===== config.mk =====
export PLATFORM = ihp-sg13g2
export DESIGN_NAME = delay_window_monitor
export DESIGN_NICKNAME = d
export VERILOG_FILES = /design/src/rtl/delay_window_pkg.sv /design/src/rtl/sat_counter.sv /design/src/rtl/delay_window_monitor.sv
export SDC_FILE = /design/constraint.sdc
export NUM_CORES = 1
export LEC_CHECK = 0
export BUFFER_PORTS_ARGS = -buffer_cell sg13g2_buf_1
export CELL_PAD_IN_SITES_DETAIL_PLACEMENT = 1
export CELL_PAD_IN_SITES_GLOBAL_PLACEMENT = 1
export CORE_UTILIZATION = 38
export CTS_CLUSTER_DIAMETER = 60
export DETAILED_ROUTE_END_ITERATION = 8
export GPL_ROUTABILITY_DRIVEN = 0
export GPL_TIMING_DRIVEN = 0
export PLACE_DENSITY_LB_ADDON = 0.3
export SYNTH_ARGS = -nofsm -noshare
export SYNTH_HDL_FRONTEND = slang
export SYNTH_SLANG_ARGS = --single-unit

===== constraint.sdc =====
create_clock -name clk -period 0.88 [get_ports clk]
set_input_delay 0.132 -clock clk [delete_from_list [all_inputs] [get_ports clk]]
set_output_delay 0.132 -clock clk [all_outputs]
set_load 0.05 [all_outputs]

===== src/rtl/delay_window_pkg.sv =====
// Shared types and helpers for the delay-window temporal checker.
package delay_window_pkg;

    typedef enum logic {
        PER_EVENT   = 1'b0,
        PER_ATTEMPT = 1'b1
    } count_mode_e;

    localparam int MAX_DLY_LIMIT = 32;
    localparam int POP_W         = 6;

    function automatic logic [POP_W-1:0] popcount(input logic [MAX_DLY_LIMIT-1:0] v);
        logic [POP_W-1:0] n;
        n = '0;
        for (int i = 0; i < MAX_DLY_LIMIT; i++) begin
            n = n + POP_W'(v[i]);
        end
        return n;
    endfunction

endpackage


===== src/rtl/sat_counter.sv =====
// Saturating up-counter with a multi-bit increment; holds at all-ones.
module sat_counter #(
    parameter int W     = 8,
    parameter int INC_W = 1
) (
    input  logic             clk,
    input  logic             rst_n,
    input  logic             clear_i,
    input  logic [INC_W-1:0] inc_i,
    output logic [W-1:0]     cnt_o
);

    // One spare bit above the wider operand so the add can never wrap before the clamp.
    localparam int SUM_W = ((W > INC_W) ? W : INC_W) + 1;
    localparam logic [SUM_W-1:0] CNT_MAX = SUM_W'({W{1'b1}});

    logic [SUM_W-1:0] sum;

    assign sum = SUM_W'(cnt_o) + SUM_W'(inc_i);

    always_ff @(posedge clk or negedge rst_n) begin
        if (!rst_n) begin
            cnt_o <= '0;
        end else if (clear_i) begin
            cnt_o <= '0;
        end else if (sum > CNT_MAX) begin
            cnt_o <= '1;
        end else begin
            cnt_o <= sum[W-1:0];
        end
    end

endmodule


===== src/rtl/delay_window_monitor.sv =====
// Checker for a |-> ##[DLY_MIN:DLY_MAX] b with overlapping attempts and saturating stats.
// Define DELAY_WINDOW_MONITOR_SVA_EN to add the matching SVA properties and covers.
module delay_window_monitor
    import delay_window_pkg::*;
#(
    parameter int          DLY_MIN    = 1,
    parameter int          DLY_MAX    = 3,
    parameter count_mode_e COUNT_MODE = PER_EVENT,
    parameter int          CNT_W      = 8
) (
    input  logic             clk,
    input  logic             rst_n,
    input  logic             clear_i,
    input  logic             a_i,
    input  logic             b_i,
    output logic             match_o,
    output logic             miss_o,
    output logic             pending_o,
    output logic [CNT_W-1:0] match_cnt_o,
    output logic [CNT_W-1:0] miss_cnt_o
);

    if (DLY_MIN < 1) begin : g_bad_min
        $error("delay_window_monitor: DLY_MIN must be >= 1");
    end
    if ((DLY_MAX < DLY_MIN) || (DLY_MAX > MAX_DLY_LIMIT)) begin : g_bad_max
        $error("delay_window_monitor: DLY_MAX must be in [DLY_MIN, 32]");
    end

    // hist[k] set: an unresolved attempt was started k cycles ago.
    logic [DLY_MAX:1]         hist;
    logic [DLY_MAX:1]         hist_next;
    logic [DLY_MAX:1]         retire;
    logic [MAX_DLY_LIMIT-1:0] retire_ext;
    logic [POP_W-1:0]         match_inc;
    logic                     match_next;
    logic                     miss_next;

    always_comb begin
        retire    = '0;
        hist_next = '0;
        for (int k = 1; k <= DLY_MAX; k++) begin
            if (k >= DLY_MIN) begin
                retire[k] = b_i & hist[k];
            end
        end
        // A new attempt enters at age 1, so a same-cycle b can never retire it.
        hist_next[1] = a_i;
        for (int k = 1; k < DLY_MAX; k++) begin
            hist_next[k+1] = hist[k] & ~retire[k];
        end
        match_next = |retire;
        miss_next  = hist[DLY_MAX] & ~retire[DLY_MAX];
        retire_ext = MAX_DLY_LIMIT'(retire);
        match_inc  = (COUNT_MODE == PER_ATTEMPT) ? popcount(retire_ext) : POP_W'(match_next);
    end

    always_ff @(posedge clk or negedge rst_n) begin
        if (!rst_n) begin
            hist    <= '0;
            match_o <= 1'b0;
            miss_o  <= 1'b0;
        end else if (clear_i) begin
            hist    <= '0;
            match_o <= 1'b0;
            miss_o  <= 1'b0;
        end else begin
            hist    <= hist_next;
            match_o <= match_next;
            miss_o  <= miss_next;
        end
    end

    assign pending_o = |hist;

    sat_counter #(
        .W    (CNT_W),
        .INC_W(POP_W)
    ) u_match_cnt (
        .clk    (clk),
        .rst_n  (rst_n),
        .clear_i(clear_i),
        .inc_i  (match_inc),
        .cnt_o  (match_cnt_o)
    );

    sat_counter #(
        .W    (CNT_W),
        .INC_W(1)
    ) u_miss_cnt (
        .clk    (clk),
        .rst_n  (rst_n),
        .clear_i(clear_i),
        .inc_i  (miss_next),
        .cnt_o  (miss_cnt_o)
    );

`ifdef DELAY_WINDOW_MONITOR_SVA_EN
    cov_a_then_b: cover property (@(posedge clk) disable iff (!rst_n)
        a_i ##[DLY_MIN:DLY_MAX] b_i);

    ast_match_has_b: assert property (@(posedge clk) disable iff (!rst_n)
        ($rose(match_o) || match_o) |-> $past(b_i));

    ast_miss_has_a: assert property (@(posedge clk) disable iff (!rst_n)
        miss_o |-> $past(a_i, DLY_MAX + 1));

    always @(posedge clk) begin
        if (rst_n) begin
            cov_miss: cover (miss_o);
        end
    end
`endif

endmodule


[Word level (Yosys, flattened, before mapping)]
Index checks and enable logic that the tools add are counted.
Word-level totals
  register bits after elaboration: 21
  word-level logic and storage cells: 27
  input bits: 5
  output and inout bits: 19
Operators by class
  add/subtract/negate cells: 2
  bitwise gates (word level): 9
  magnitude comparators: 2
  muxes and demuxes: 7
  reduce and logical (&&, ||, !) cells: 2
Operators with widths (number)
  $mux 8: 4
  $add 8x1->9: 2
  $gt 9x8->1 const B: 2
  $and 1x1->1: 6
  $reduce_or 3->1: 2
  $mux 3: 1
  $not 1->1: 3
  $mux 1: 2

[Longest topological paths before layout]
Gate-level depths: netlist of the first run.
  word-level depth: 7
  mapped depth: 5

[Cells and area by module]
From an unflattened synthesis of the first run, not the netlist that was laid out.
Unflattened totals
  cell total of the unflattened synthesis: 126
  area, all modules: 2075.6 um^2
Modules (own cells, without submodules)
  sat_counter at u_match_cnt: cells each 63, times used 1, area each 956.2 um^2
  sat_counter at u_miss_cnt: cells each 46, times used 1, area each 767.5 um^2
  delay_window_monitor: cells each 17, times used 1, area each 352.0 um^2

[Worst setup path after synthesis of the first run]
No wires, ideal clock.
  path kind: reg2reg
  start: register u_match_cnt.cnt_o[0]
  end: register u_match_cnt.cnt_o[0]
  setup slack: -0.285 ns
  clock period less this slack: 1.165 ns
  setup time: 0.126 ns
  required time: 0.754 ns
  arrival time: 1.039 ns
  buffers on the path: 0
  cell stages (with the launch flop): 5
  cells stage by stage: dfrbpq_1 -> nand3_1 -> nor4_2 -> nand4_1 -> a21oi_1
Between the ends
  word-level cells in the longest chain between the ends: 4
RTL lines
  start: declaration: line sat_counter.sv:10  | output logic [W-1:0] cnt_o
  start signal: assignment: line sat_counter.sv:29  | cnt_o <= sum[W-1:0];
  $add 8x1->9 (*): line sat_counter.sv:19  | assign sum = SUM_W'(cnt_o) + SUM_W'(inc_i);
  $gt 9x8->1: line sat_counter.sv:26  | end else if (sum > CNT_MAX) begin
  $mux 8 (*): line sat_counter.sv:26
  $mux 8 (*): line sat_counter.sv:24  | end else if (clear_i) begin
Mark *: on every way between the ends. The rest lies on a longest branch, timed or not.

[Worst setup path after layout of the first run]
  start: register hist[3] in the netlist's numbering
  end: register u_match_cnt.cnt_o[6]
Between the ends
  word-level cells in the longest chain between the ends: 6
RTL lines
  start: declaration: line delay_window_monitor.sv:31  | logic [DLY_MAX:1] hist;
  start signal: assignment: line delay_window_monitor.sv:68  | hist <= hist_next;
  $and 1x1->1 (*): line delay_window_monitor.sv:44  | retire[k] = b_i & hist[k];
  $reduce_or 3->1 (*): line delay_window_monitor.sv:52  | match_next = |retire;
  $add 8x1->9 (*): line sat_counter.sv:19
  $gt 9x8->1: line sat_counter.sv:26
  $mux 8 (*): line sat_counter.sv:26
  $mux 8 (*): line sat_counter.sv:24
Marked as above.

==> results of run 1 <==
==> area by class of cell <==
| type | instances | area (um2) |
|---|---|---|
| Timing Repair Buffer | 46 | 379 |
| Buffer | 2 | 14.5 |
| Inverter | 5 | 29.0 |
| Clock inverter | 3 | 16.3 |
| Fill cell | 310 | 2100 |
| Sequential cell | 21 | 1050 |
| Multi-Input combinational cell | 67 | 708 |
| Clock buffer | 5 | 45.4 |
==> cell families (layout without fill, tap and decap cells) <==
group	after synthesis	after routing	synth area share, %
AO/OA/AOI/OAI	16	16	8.27
XOR/XNOR	9	9	7.45
buffers and inverters	7	61	2.38
flip-flops	21	21	58.6
AND/OR/NAND/NOR	42	42	23.3
==> how the worst min path moves through the flow <==
stage	start	to	slack (ns)	cells past startpoint
4_1_cts	a_i	hist[1]	0.07	2
6_report	a_i	hist[1]	0.08	2
3_5_place_dp	hist[2]	hist[3]	0.27	1
2_1_floorplan	a_i	hist[1]	0.22	1
5_1_grt	a_i	hist[1]	0.06	2
3_3_place_gp	hist[1]	hist[2]	0.26	1
==> power by group <==
part	total, mW	switching (mW)	internal [mW]
Sequential	1.30	0.00397	1.30
Clock	0.334	0.211	0.124
Combinational	0.0900	0.0592	0.0308
==> worst register-to-register path, stage by stage (launching register included) <==
cell and delay (ns):
sg13g2_dfrbpq_2 0.22, sg13g2_nor3_2 0.05, sg13g2_buf_2 0.09, sg13g2_nor4_2 0.16, sg13g2_buf_2 0.15, sg13g2_and4_1 0.18
sg13g2_nor3_2 0.04
==> registers in the layout (all words and copies together), names as in the netlist <==
| signal | cells |
|---|---|
| u_match_cnt.cnt_o | 8 |
| miss_o | 1 |
| u_miss_cnt.cnt_o | 8 |
| hist | 3 |
| match_o | 1 |
==> cells in the mapped netlist (all sizes together) <==
master | number | area (um2)
dfrbpq | 21 | 1030
a21oi | 8 | 72.6
o21ai | 8 | 72.6
nor2 | 7 | 50.8
nand2 | 6 | 43.5
nor3 | 6 | 54.4
inv | 5 | 27.2
nand3 | 5 | 45.4
xnor2 | 5 | 72.6
and2 | 4 | 36.3
nand4 | 4 | 43.5
nor2b | 4 | 36.3
xor2 | 4 | 58.1
and3 | 2 | 25.4
buf | 2 | 14.5
nor4 | 2 | 43.5
and4 | 1 | 14.5
nand2b | 1 | 14.5
==> routing by layer <==
layer	GRT usage [%]	vias up	share of wire (%)
Metal5	0	-	0
Metal4	0	0	0.43
Metal3	7.40	4	39
Metal2	14.3	387	60
Metal1	-	453	-
==> stage by stage <==
| stage | instance area (um2) | hold WS, ns | setup TNS (ns) |
|---|---|---|---|
| global placement | 1940 | 0.262 | -3.72 |
| CTS | 2180 | 0.0724 | -0.448 |
| global route | 2240 | 0.0603 | -2.10 |
| detailed placement | 1970 | 0.273 | -4.33 |
| finish | 2240 | 0.0772 | -0.720 |
| floorplan | 1780 | 0.222 | -1.57 |
==> timing repair <==
action | 4_1_cts | 5_1_grt
pin swaps | 8 | 2
resized for setup | 8 | 12
setup endpoints to repair | 15 | 23
endpoints found under the hold margin | 0 | 0
hold buffers | 0 | 0
setup buffers | 16 | 4
==> flow_summary_export.csv, run 1 <==
group,metric,value,unit
final_layout,layout-drive-gt1-share,26.8,%
critical_path,critPathTopFamily,"simple AND/OR/NAND/NOR gates",
clock_tree,clock_latency_at_the_later_pin_of_the_worst_skew_pair,0.20,ns
timing,hold_viol_final,0,
logic_synthesis,ys_seq_elements,21,
final_layout,final_nets,153,
logic_synthesis,mapped_avg_cell_area,18.5,um2
die,die_area,0.0106,mm2
grt,grtUsageTotal,5.20,%
clock_tree,tritoncts,"done",
critical_path,critical_path_arrival,1.08,ns
grt,grt_pass1_vias,892,
logic_synthesis,netlist-cell-type-count,18,
critical_path,timing.critical_path.to,"u_match_cnt.cnt_o[6]",
timing,rsz_0062_raised_after_global_routing,"yes",
timing,maxClockFrequency,1.00,GHz
die,core-area,0.00435,mm2
timing,worst_slew_margin_rel,90.5,%
status,outcome,"finished, violations left",
routing,postRouteAntennaNets,0,
pwr,powerDensity,768,mW/mm2
critical_path,timing.critical_path.to_type,"register",
critical_path,timing.critical_path.from_type,"register",
grt,grt_first_pass_wirelength,5.86,mm
timing,timing.final.ws_setup,-0.116,ns
place,port_buffers,22,
timing,final-setup-viol-count,15,
critical_path,worst-r2r-cell-count,6,
routing,wire_per_inst,25.1,um
critical_path,crit_path_cell_trace,"nor3_2 > buf_2 > nor4_2 > buf_2 > and4_1 > nor3_2",
critical_path,worst-setup-path-type,"register to register",
routing,metal4_length,16,um
routing,dr_total_vias,844,
final_layout,synth_to_final_area_change,27.9,%
final_layout,antenna-diode-count,0,
routing,detail_route.drc_violations,0,
critical_path,cp.required,0.97,ns
status,violations,"negative setup slack",
timing,drv_slew,0,
critical_path,worst_r2r_startpoint,"hist[3]",
die,pin_count,24,
routing,detail_route.wirelength,3.75,mm
clock_tree,number_of_clock_buffers_inserted_by_tritoncts,5,
critical_path,delay_of_the_slowest_cell_on_the_worst_path,0.22,ns
place,place.detailed.instances,122,
final_layout,finished_core_util,51.6,%
place,detailedPlacementHpwl,2.59,mm
grt,grt_max_degree,9,
critical_path,timing.critical_path.fanout_max,5,
clock_tree,clock_tree_root_buffer_cell,"sg13g2_buf_2",
logic_synthesis,syn_area,0.00175,mm2
die,fp-row-count,17,
final_layout,most_common_cell_after_layout_fill_and_taps_aside,"sg13g2_buf_1",
critical_path,cp-startpoint,"hist[3]",
timing,drv_fanout,0,
final_layout,final_cell_mix,"sg13g2_buf_1 (34), sg13g2_buf_2 (17), sg13g2_dfrbpq_2 (13)",
logic_synthesis,sequential_cell_area_fraction_in_the_yosys_report,58.6,%
die,chipHeight,103,um
die,tapCellCount,0,
clock_tree,clock_tree.htree_level_count,2,
critical_path,r2r_end,"u_match_cnt.cnt_o[6]",
routing,drt-metal2-wl,2.26,mm
routing,detailedRoute.firstPassIterationCount,4,
pwr,report.power.total,1.72,mW
grt,grt_antenna_before_repair,0,
grt,grt_overflow,0,
routing,dr.first_iter.drc_count,24,
timing,time_the_worst_path_needs_with_i_o_delays_and_setup,0.996,ns
clock_tree,cts.clk_slew.worst_paths,0.06,ns
min_path,worst_hold_path_type,"input pin to register",
critical_path,critical_path_depth,6,
place,placement.setup.worst_slack,-0.384,ns
final_layout,post_route_non_filler_standard_cell_count,149,
pwr,cellLeakagePower,125,nW
pwr,peak_supply_drop,0.00398,V
timing,transition_time_at_the_pin_with_the_least_slew_margin,0.238,ns
die,die_width,103,um
routing,metal3WireLength,1.47,mm
clock_tree,cts_num_sinks,21,
job,cap_violations,0,
clock_tree,cts_buffer_depth,2,
routing,avgViaCountPerCell,5.66,
timing,worst_clock_skew,0.00485,ns
die,initial_core_util,40.3,%
logic_synthesis,syn_nets,100,
timing,period_share,113,%
critical_path,worst_path_max_delay_cell,"sg13g2_dfrbpq_2",
critical_path,regToRegSetupSlack,-0.12,ns
critical_path,critical_path_buf_inv_count,2,
logic_synthesis,synthCells,95,
logic_synthesis,synth.yosys.warnings,1,
Note: power is estimated with default switching activity, not from simulation.
==> inputs of run 2 (changes only) <==
- CELL_PAD_IN_SITES_DETAIL_PLACEMENT: 1 -> 0
- CELL_PAD_IN_SITES_GLOBAL_PLACEMENT: 1 -> 2
- CORE_UTILIZATION: 38 -> 32
==> flow_summary_export.csv, run 2 (same netlist as run 1, synthesis figures left out) <==
group,metric,value,unit
pwr,peak_supply_drop,0.00792,V
timing,hold_ws,0.0994,ns
routing,dr_total_vias,780,
place,port_buffers,22,
job,cap_violations,0,
min_path,min_path_cells,2,
routing,dr.first_iter.drc_count,21,
timing,maxClockFrequency,1.08,GHz
die,tapCellCount,0,
clock_tree,clock_tree.htree_level_count,2,
status,violations,"negative setup slack",
routing,avgViaCountPerCell,5.49,
final_layout,final_nets,146,
critical_path,critical_path_arrival,1.00,ns
timing,final-setup-viol-count,6,
critical_path,timing.critical_path.to_type,"register",
die,die_width,109,um
critical_path,worst-r2r-cell-count,5,
critical_path,critical_path_buf_inv_count,1,
routing,drt-metal2-wl,1.78,mm
critical_path,delay_of_the_slowest_cell_on_the_worst_path,0.19,ns
clock_tree,clock_tree_root_buffer_cell,"sg13g2_buf_4",
pwr,report.power.total,1.83,mW
critical_path,worst-setup-path-type,"register to register",
grt,grtUsageTotal,4.21,%
status,outcome,"finished, violations left",
critical_path,cp.required,0.95,ns
grt,grt_antenna_before_repair,0,
grt,grt_pass1_vias,848,
timing,time_the_worst_path_needs_with_i_o_delays_and_setup,0.927,ns
grt,grt_max_degree,9,
final_layout,antenna-diode-count,0,
final_layout,finished_core_util,41.9,%
timing,hold_viol_final,0,
final_layout,most_common_cell_after_layout_fill_and_taps_aside,"sg13g2_buf_1",
final_layout,synth_to_final_area_change,26.0,%
routing,postRouteAntennaNets,0,
clock_tree,cts_buffer_depth,2,
place,dpl_cell_area,0.00197,mm2
die,initial_core_util,33.3,%
grt,grt_overflow,0,
routing,detailedRoute.firstPassIterationCount,4,
place,detailedPlacementHpwl,2.46,mm
clock_tree,tritoncts,"done",
timing,timing.final.ws_setup,-0.0469,ns
die,core-area,0.00527,mm2
place,place.detailed.instances,122,
critical_path,critPathTopFamily,"simple AND/OR/NAND/NOR gates",
die,die_area,0.0119,mm2
final_layout,layout-drive-gt1-share,25.4,%
pwr,powerDensity,828,mW/mm2
min_path,worst_hold_path_type,"input pin to register",
die,pin_count,24,
routing,detail_route.drc_violations,0,
pwr,cellLeakagePower,198,nW
routing,metal3WireLength,1.54,mm
routing,wire_per_inst,23.6,um
timing,worst_slew_margin_rel,90.8,%
die,chipHeight,109,um
timing,rsz_0062_raised_after_global_routing,"yes",
clock_tree,number_of_clock_buffers_inserted_by_tritoncts,5,
timing,period_share,105,%
timing,worst_clock_skew,0.00283,ns
clock_tree,cts_num_sinks,21,
final_layout,post_route_non_filler_standard_cell_count,142,
clock_tree,clock_latency_at_the_later_pin_of_the_worst_skew_pair,0.19,ns
timing,drv_fanout,0,
final_layout,largestRegisters,"u_match_cnt.cnt_o (8), u_miss_cnt.cnt_o (8), hist (3)",
final_layout,final_cell_mix,"sg13g2_buf_1 (31), sg13g2_dfrbpq_2 (13), sg13g2_o21ai_1 (8), sg13g2_dfrbpq_1 (8), sg13g2_buf_2 (8)",
critical_path,crit_path_cell_trace,"nand3_1 > nor4_2 > buf_2 > and4_1 > nor3_1",
timing,transition_time_at_the_pin_with_the_least_slew_margin,0.232,ns
clock_tree,cts.clk_slew.worst_paths,0.04,ns
routing,detail_route.wirelength,3.35,mm
clock_tree,cts.hold.buffers_added,0,
die,fp-row-count,19,
timing,drv_slew,0,
critical_path,worst_path_max_delay_cell,"sg13g2_dfrbpq_2",
critical_path,timing.critical_path.from_type,"register",
critical_path,timing.critical_path.fanout_max,6,
grt,grt_first_pass_wirelength,5.39,mm
routing,metal4_length,39,um
final_layout,area_of_all_placed_cells_without_fillers,0.00221,mm2
critical_path,critical_path_depth,5,
run 2: cell types whose count changed in the layout (fill, tap and decap cells not counted):
cell	change
sg13g2_buf_1	-3
sg13g2_nor3_1	+1
sg13g2_buf_2	-9
sg13g2_nor2_1	-1
sg13g2_nor3_2	-1
sg13g2_nor2_2	+1
sg13g2_buf_4	+5
run 2: worst paths after layout:
kind	startpoint	end	slack, ns
setup / recovery	u_match_cnt.cnt_o[1]	u_match_cnt.cnt_o[6]	-0.05
hold / removal	a_i	hist[1]	0.1
setup reg to reg	u_match_cnt.cnt_o[1]	u_match_cnt.cnt_o[6]	-0.05
hold reg to reg	hist[2]	hist[3]	0.29
max in group asynchronous	rst_n	match_o	0.23
min in group asynchronous	rst_n	u_miss_cnt.cnt_o[3]	0.35
run 2: area by class of cell:
cell class | count | area [um2]
multi-input combinational | 67 | 704
timing repair buffer | 39 | 321
buffer | 2 | 14.5
sequential | 21 | 1050
clock buffer | 5 | 72.6
clock inverter | 3 | 16.3
inverter | 5 | 29.0
fill | 348 | 3060
run 2: report_power, final:
part	internal, mW	switching, mW
registers	1.30	0.00366
clock network	0.219	0.216
logic	0.0294	0.0576
total	1.55	0.277
run 2: per-layer routing:
metal / up-vias / track usage, % / part of all wire, %
Metal5: - / 0 / 0
Metal4: 0 / 0 / 1.2
Metal3: 4 / 6.86 / 46
Metal2: 342 / 10.5 / 53
Metal1: 434 / - / -
run 2: stage by stage:
step                setup TNS [ns]  setup WS (ns)
floorplan                    -1.57         -0.175
global placement             -4.32         -0.386
detailed placement           -4.12         -0.373
CTS                         -0.142        -0.0583
global route                 -1.02         -0.110
finish                      -0.120        -0.0469
run 2: timing repair:
item	in CTS	in global routing
resized for setup	5	10
setup buffers	12	0
endpoints found under the setup margin	15	20
pin swaps	9	1
hold endpoints to repair	0	0
==> inputs of run 3 (changes only) <==
- ABC_AREA: not set -> 1
- CORE_UTILIZATION: 32 -> 31
==> flow_summary_export.csv, run 3 <==
group,metric,value,unit
critical_path,regToRegSetupSlack,-0.26,ns
clock_tree,cts_num_sinks,21,
logic_synthesis,synth-main-ff-cell,"sg13g2_dfrbpq_1",
die,initial_core_util,32.2,%
timing,maxClockFrequency,0.878,GHz
timing,drv_fanout,0,
place,dpl_cell_area,0.00192,mm2
timing,period_share,129,%
final_layout,final_nets,155,
clock_tree,cts.clk_slew.worst_paths,0.04,ns
die,core-area,0.00527,mm2
logic_synthesis,synth_area_leader_cell,"sg13g2_dfrbpq_1",
die,tapCellCount,0,
pwr,cellLeakagePower,196,nW
die,pin_count,24,
logic_synthesis,sequential_cell_area_fraction_in_the_yosys_report,60.6,%
routing,postRouteAntennaNets,0,
grt,grt_util_metal2,12.3,%
place,port_buffers,23,
routing,detail_route.wirelength,3.50,mm
critical_path,timing.critical_path.from_type,"register",
clock_tree,tritoncts,"done",
logic_synthesis,ys_seq_elements,21,
place,detailedPlacementHpwl,2.24,mm
critical_path,worst_path_max_delay_cell,"sg13g2_dfrbpq_2",
logic_synthesis,synth.top_cell.area_share,60.6,%
die,die_area,0.0119,mm2
pwr,peak_supply_drop,0.00699,V
place,placement.setup.worst_slack,-0.601,ns
critical_path,worst_r2r_startpoint,"hist[3]",
job,cap_violations,0,
clock_tree,number_of_clock_buffers_inserted_by_tritoncts,5,
timing,worst_clock_skew,0.00406,ns
timing,drv_slew,0,
final_layout,final_cell_mix,"sg13g2_buf_1 (47), sg13g2_dfrbpq_1 (17), sg13g2_inv_1 (12), sg13g2_a21oi_1 (12), sg13g2_buf_4 (9)",
die,chipHeight,109,um
min_path,min_path_cells,2,
min_path,min_to,"hist[1]",
final_layout,largestRegisters,"u_match_cnt.cnt_o (8), u_miss_cnt.cnt_o (8), hist (3)",
final_layout,synth_to_final_area_change,31.7,%
critical_path,worst-setup-path-type,"register to register",
critical_path,worst-r2r-cell-count,8,
clock_tree,cts_buffer_depth,2,
routing,dr.first_iter.drc_count,66,
timing,totalNegativeSetupSlack,-3.39,ns
grt,grt_antenna_before_repair,0,
logic_synthesis,synthTopCellsByCount,"sg13g2_dfrbpq_1 (21), sg13g2_a21oi_1 (18), sg13g2_inv_1 (9)",
grt,grt_first_pass_wirelength,5.64,mm
pwr,powerDensity,827,mW/mm2
logic_synthesis,synth_most_common_cell,"sg13g2_dfrbpq_1",
min_path,hold_start,"a_i",
min_path,worst_hold_path_type,"input pin to register",
critical_path,r2r_end,"u_miss_cnt.cnt_o[2]",
timing,worst_slew_margin_rel,90.2,%
grt,grt_max_degree,9,
logic_synthesis,netlist-cell-type-count,18,
routing,detailedRoute.firstPassIterationCount,2,
critical_path,timing.critical_path.fanout_max,4,
clock_tree,clock_tree_root_buffer_cell,"sg13g2_buf_4",
critical_path,critical_path_depth,8,
clock_tree,clock_tree.htree_level_count,2,
die,die_width,109,um
grt,grt_overflow,0,
final_layout,area_of_all_placed_cells_without_fillers,0.00224,mm2
routing,wire_per_inst,23.2,um
critical_path,critical_path_arrival,1.21,ns
timing,final-setup-viol-count,16,
status,violations,"negative setup slack",
routing,avgViaCountPerCell,5.20,
critical_path,cp.required,0.95,ns
logic_synthesis,syn_nets,97,
grt,global_route.peak_usage_layer,"Metal2",
critical_path,delay_of_the_slowest_cell_on_the_worst_path,0.22,ns
final_layout,most_common_cell_after_layout_fill_and_taps_aside,"sg13g2_buf_1",
status,outcome,"finished, violations left",
routing,detail_route.drc_violations,0,
logic_synthesis,synth.yosys.warnings,1,
final_layout,antenna-diode-count,0,
critical_path,timing.critical_path.to_type,"register",
logic_synthesis,syn_area,0.00170,mm2
timing,rsz_0062_raised_after_global_routing,"yes",
timing,timing.final.ws_setup,-0.259,ns
timing,hold_viol_final,0,
grt,grtUsagemetal4,0,%
critical_path,crit_path_cell_trace,"nand3_1 > nor2_2 > and2_2 > nand3_1 > nor2_2 > nand3_1 > buf_4 > a21oi_2",
grt,grt_pass1_vias,877,
clock_tree,clock_latency_at_the_later_pin_of_the_worst_skew_pair,0.20,ns
logic_synthesis,post_synth_main_area_contributors,"sg13g2_dfrbpq_1 (61%), sg13g2_a21oi_1 (9.6%), sg13g2_xnor2_1 (6.8%), sg13g2_nand2b_1 (3.7%), sg13g2_inv_1 (2.9%)",
critical_path,critical_path_buf_inv_count,1,
grt,grtUsageTotal,4.46,%
die,fp-row-count,19,
logic_synthesis,mapped_avg_cell_area,18.5,um2
logic_synthesis,synthCells,92,
critical_path,critPathTopFamily,"simple AND/OR/NAND/NOR gates",
final_layout,layout-drive-gt1-share,20.5,%
timing,time_the_worst_path_needs_with_i_o_delays_and_setup,1.14,ns
grt,grtUsagemetal3,6.36,%
routing,dr_total_vias,785,
critical_path,top_cell_by_count_worst_path,"sg13g2_nand3_1",
timing,transition_time_at_the_pin_with_the_least_slew_margin,0.246,ns
clock_tree,cts.hold.buffers_added,0,
run 3: cell types whose count changed after synthesis, sizes merged, moves of 2 or more:
cell,previous run,this run
nand2b,1,7
xnor2,5,8
nand2,6,3
inv,5,11
xor2,4,0
nand4,4,2
nor2b,4,2
o21ai,8,1
nor3,6,4
and3,2,0
a21oi,8,18
and2,4,1
run 3: worst max-delay path by stage:
| stage | startpoint | end | slack (ns) |
|---|---|---|---|
| final | hist[3] | u_miss_cnt.cnt_o[2] | -0.26 |
| after CTS | hist[3] | u_miss_cnt.cnt_o[1] | -0.27 |
| after global routing | hist[3] | u_miss_cnt.cnt_o[3] | -0.37 |
| after detailed placement | b_i | u_match_cnt.cnt_o[0] | -0.60 |
| after floorplan | hist[1] | u_match_cnt.cnt_o[3] | -0.37 |
| after global placement | b_i | u_match_cnt.cnt_o[4] | -0.60 |
run 3: what timing repair did:
item / CTS / global route
gates cloned: 0 / 0
pin swaps: 6 / 8
setup buffers: 20 / 4
resized for setup: 4 / 5
setup endpoints to repair: 16 / 17
hold endpoints to repair: 0 / 0
run 3: cell type report:
cell class	instances	area (um2)
multi-input combinational	58	624
clock buffer	5	72.6
timing repair buffer	51	403
clock inverter	3	16.3
fill	347	3040
sequential	21	1040
inverter	11	70.8
buffer	2	14.5
run 3: layer usage:
layer | vias up | part of all wire [%] | routed length, um
Metal1 | 434 | - | -
Metal2 | 346 | 59 | 2070
Metal3 | 5 | 40 | 1410
Metal4 | 0 | 0.63 | 22
Metal5 | - | 0 | 0
run 3: stage by stage:
step | power (mW) | utilization [%] | cells | hold WS, ns
6_report | 1.85 | 42.4 | 151 | 0.0765
5_1_grt | 1.90 | 42.4 | 151 | 0.0639
4_1_cts | 1.85 | 41.6 | 148 | 0.0732
3_5_place_dp | 1.40 | 36.3 | 120 | 0.269
3_3_place_gp | 1.39 | 35.6 | 115 | 0.267
2_1_floorplan | 1.36 | - | 92 | 0.190
run 3: report_power, final:
part / switching [mW] / internal (mW)
clock network: 0.246 / 0.220
logic: 0.0553 / 0.0232
registers: 0.00504 / 1.30
run 3: kinds of logic after synthesis:
family	share of synthesized area (%)
and+or+nand+nor	17.4
DFF	60.6
AOI/OAI and AO/OA	10.1
buffers and inverters	5.02
xor gates and xnor gates	6.84
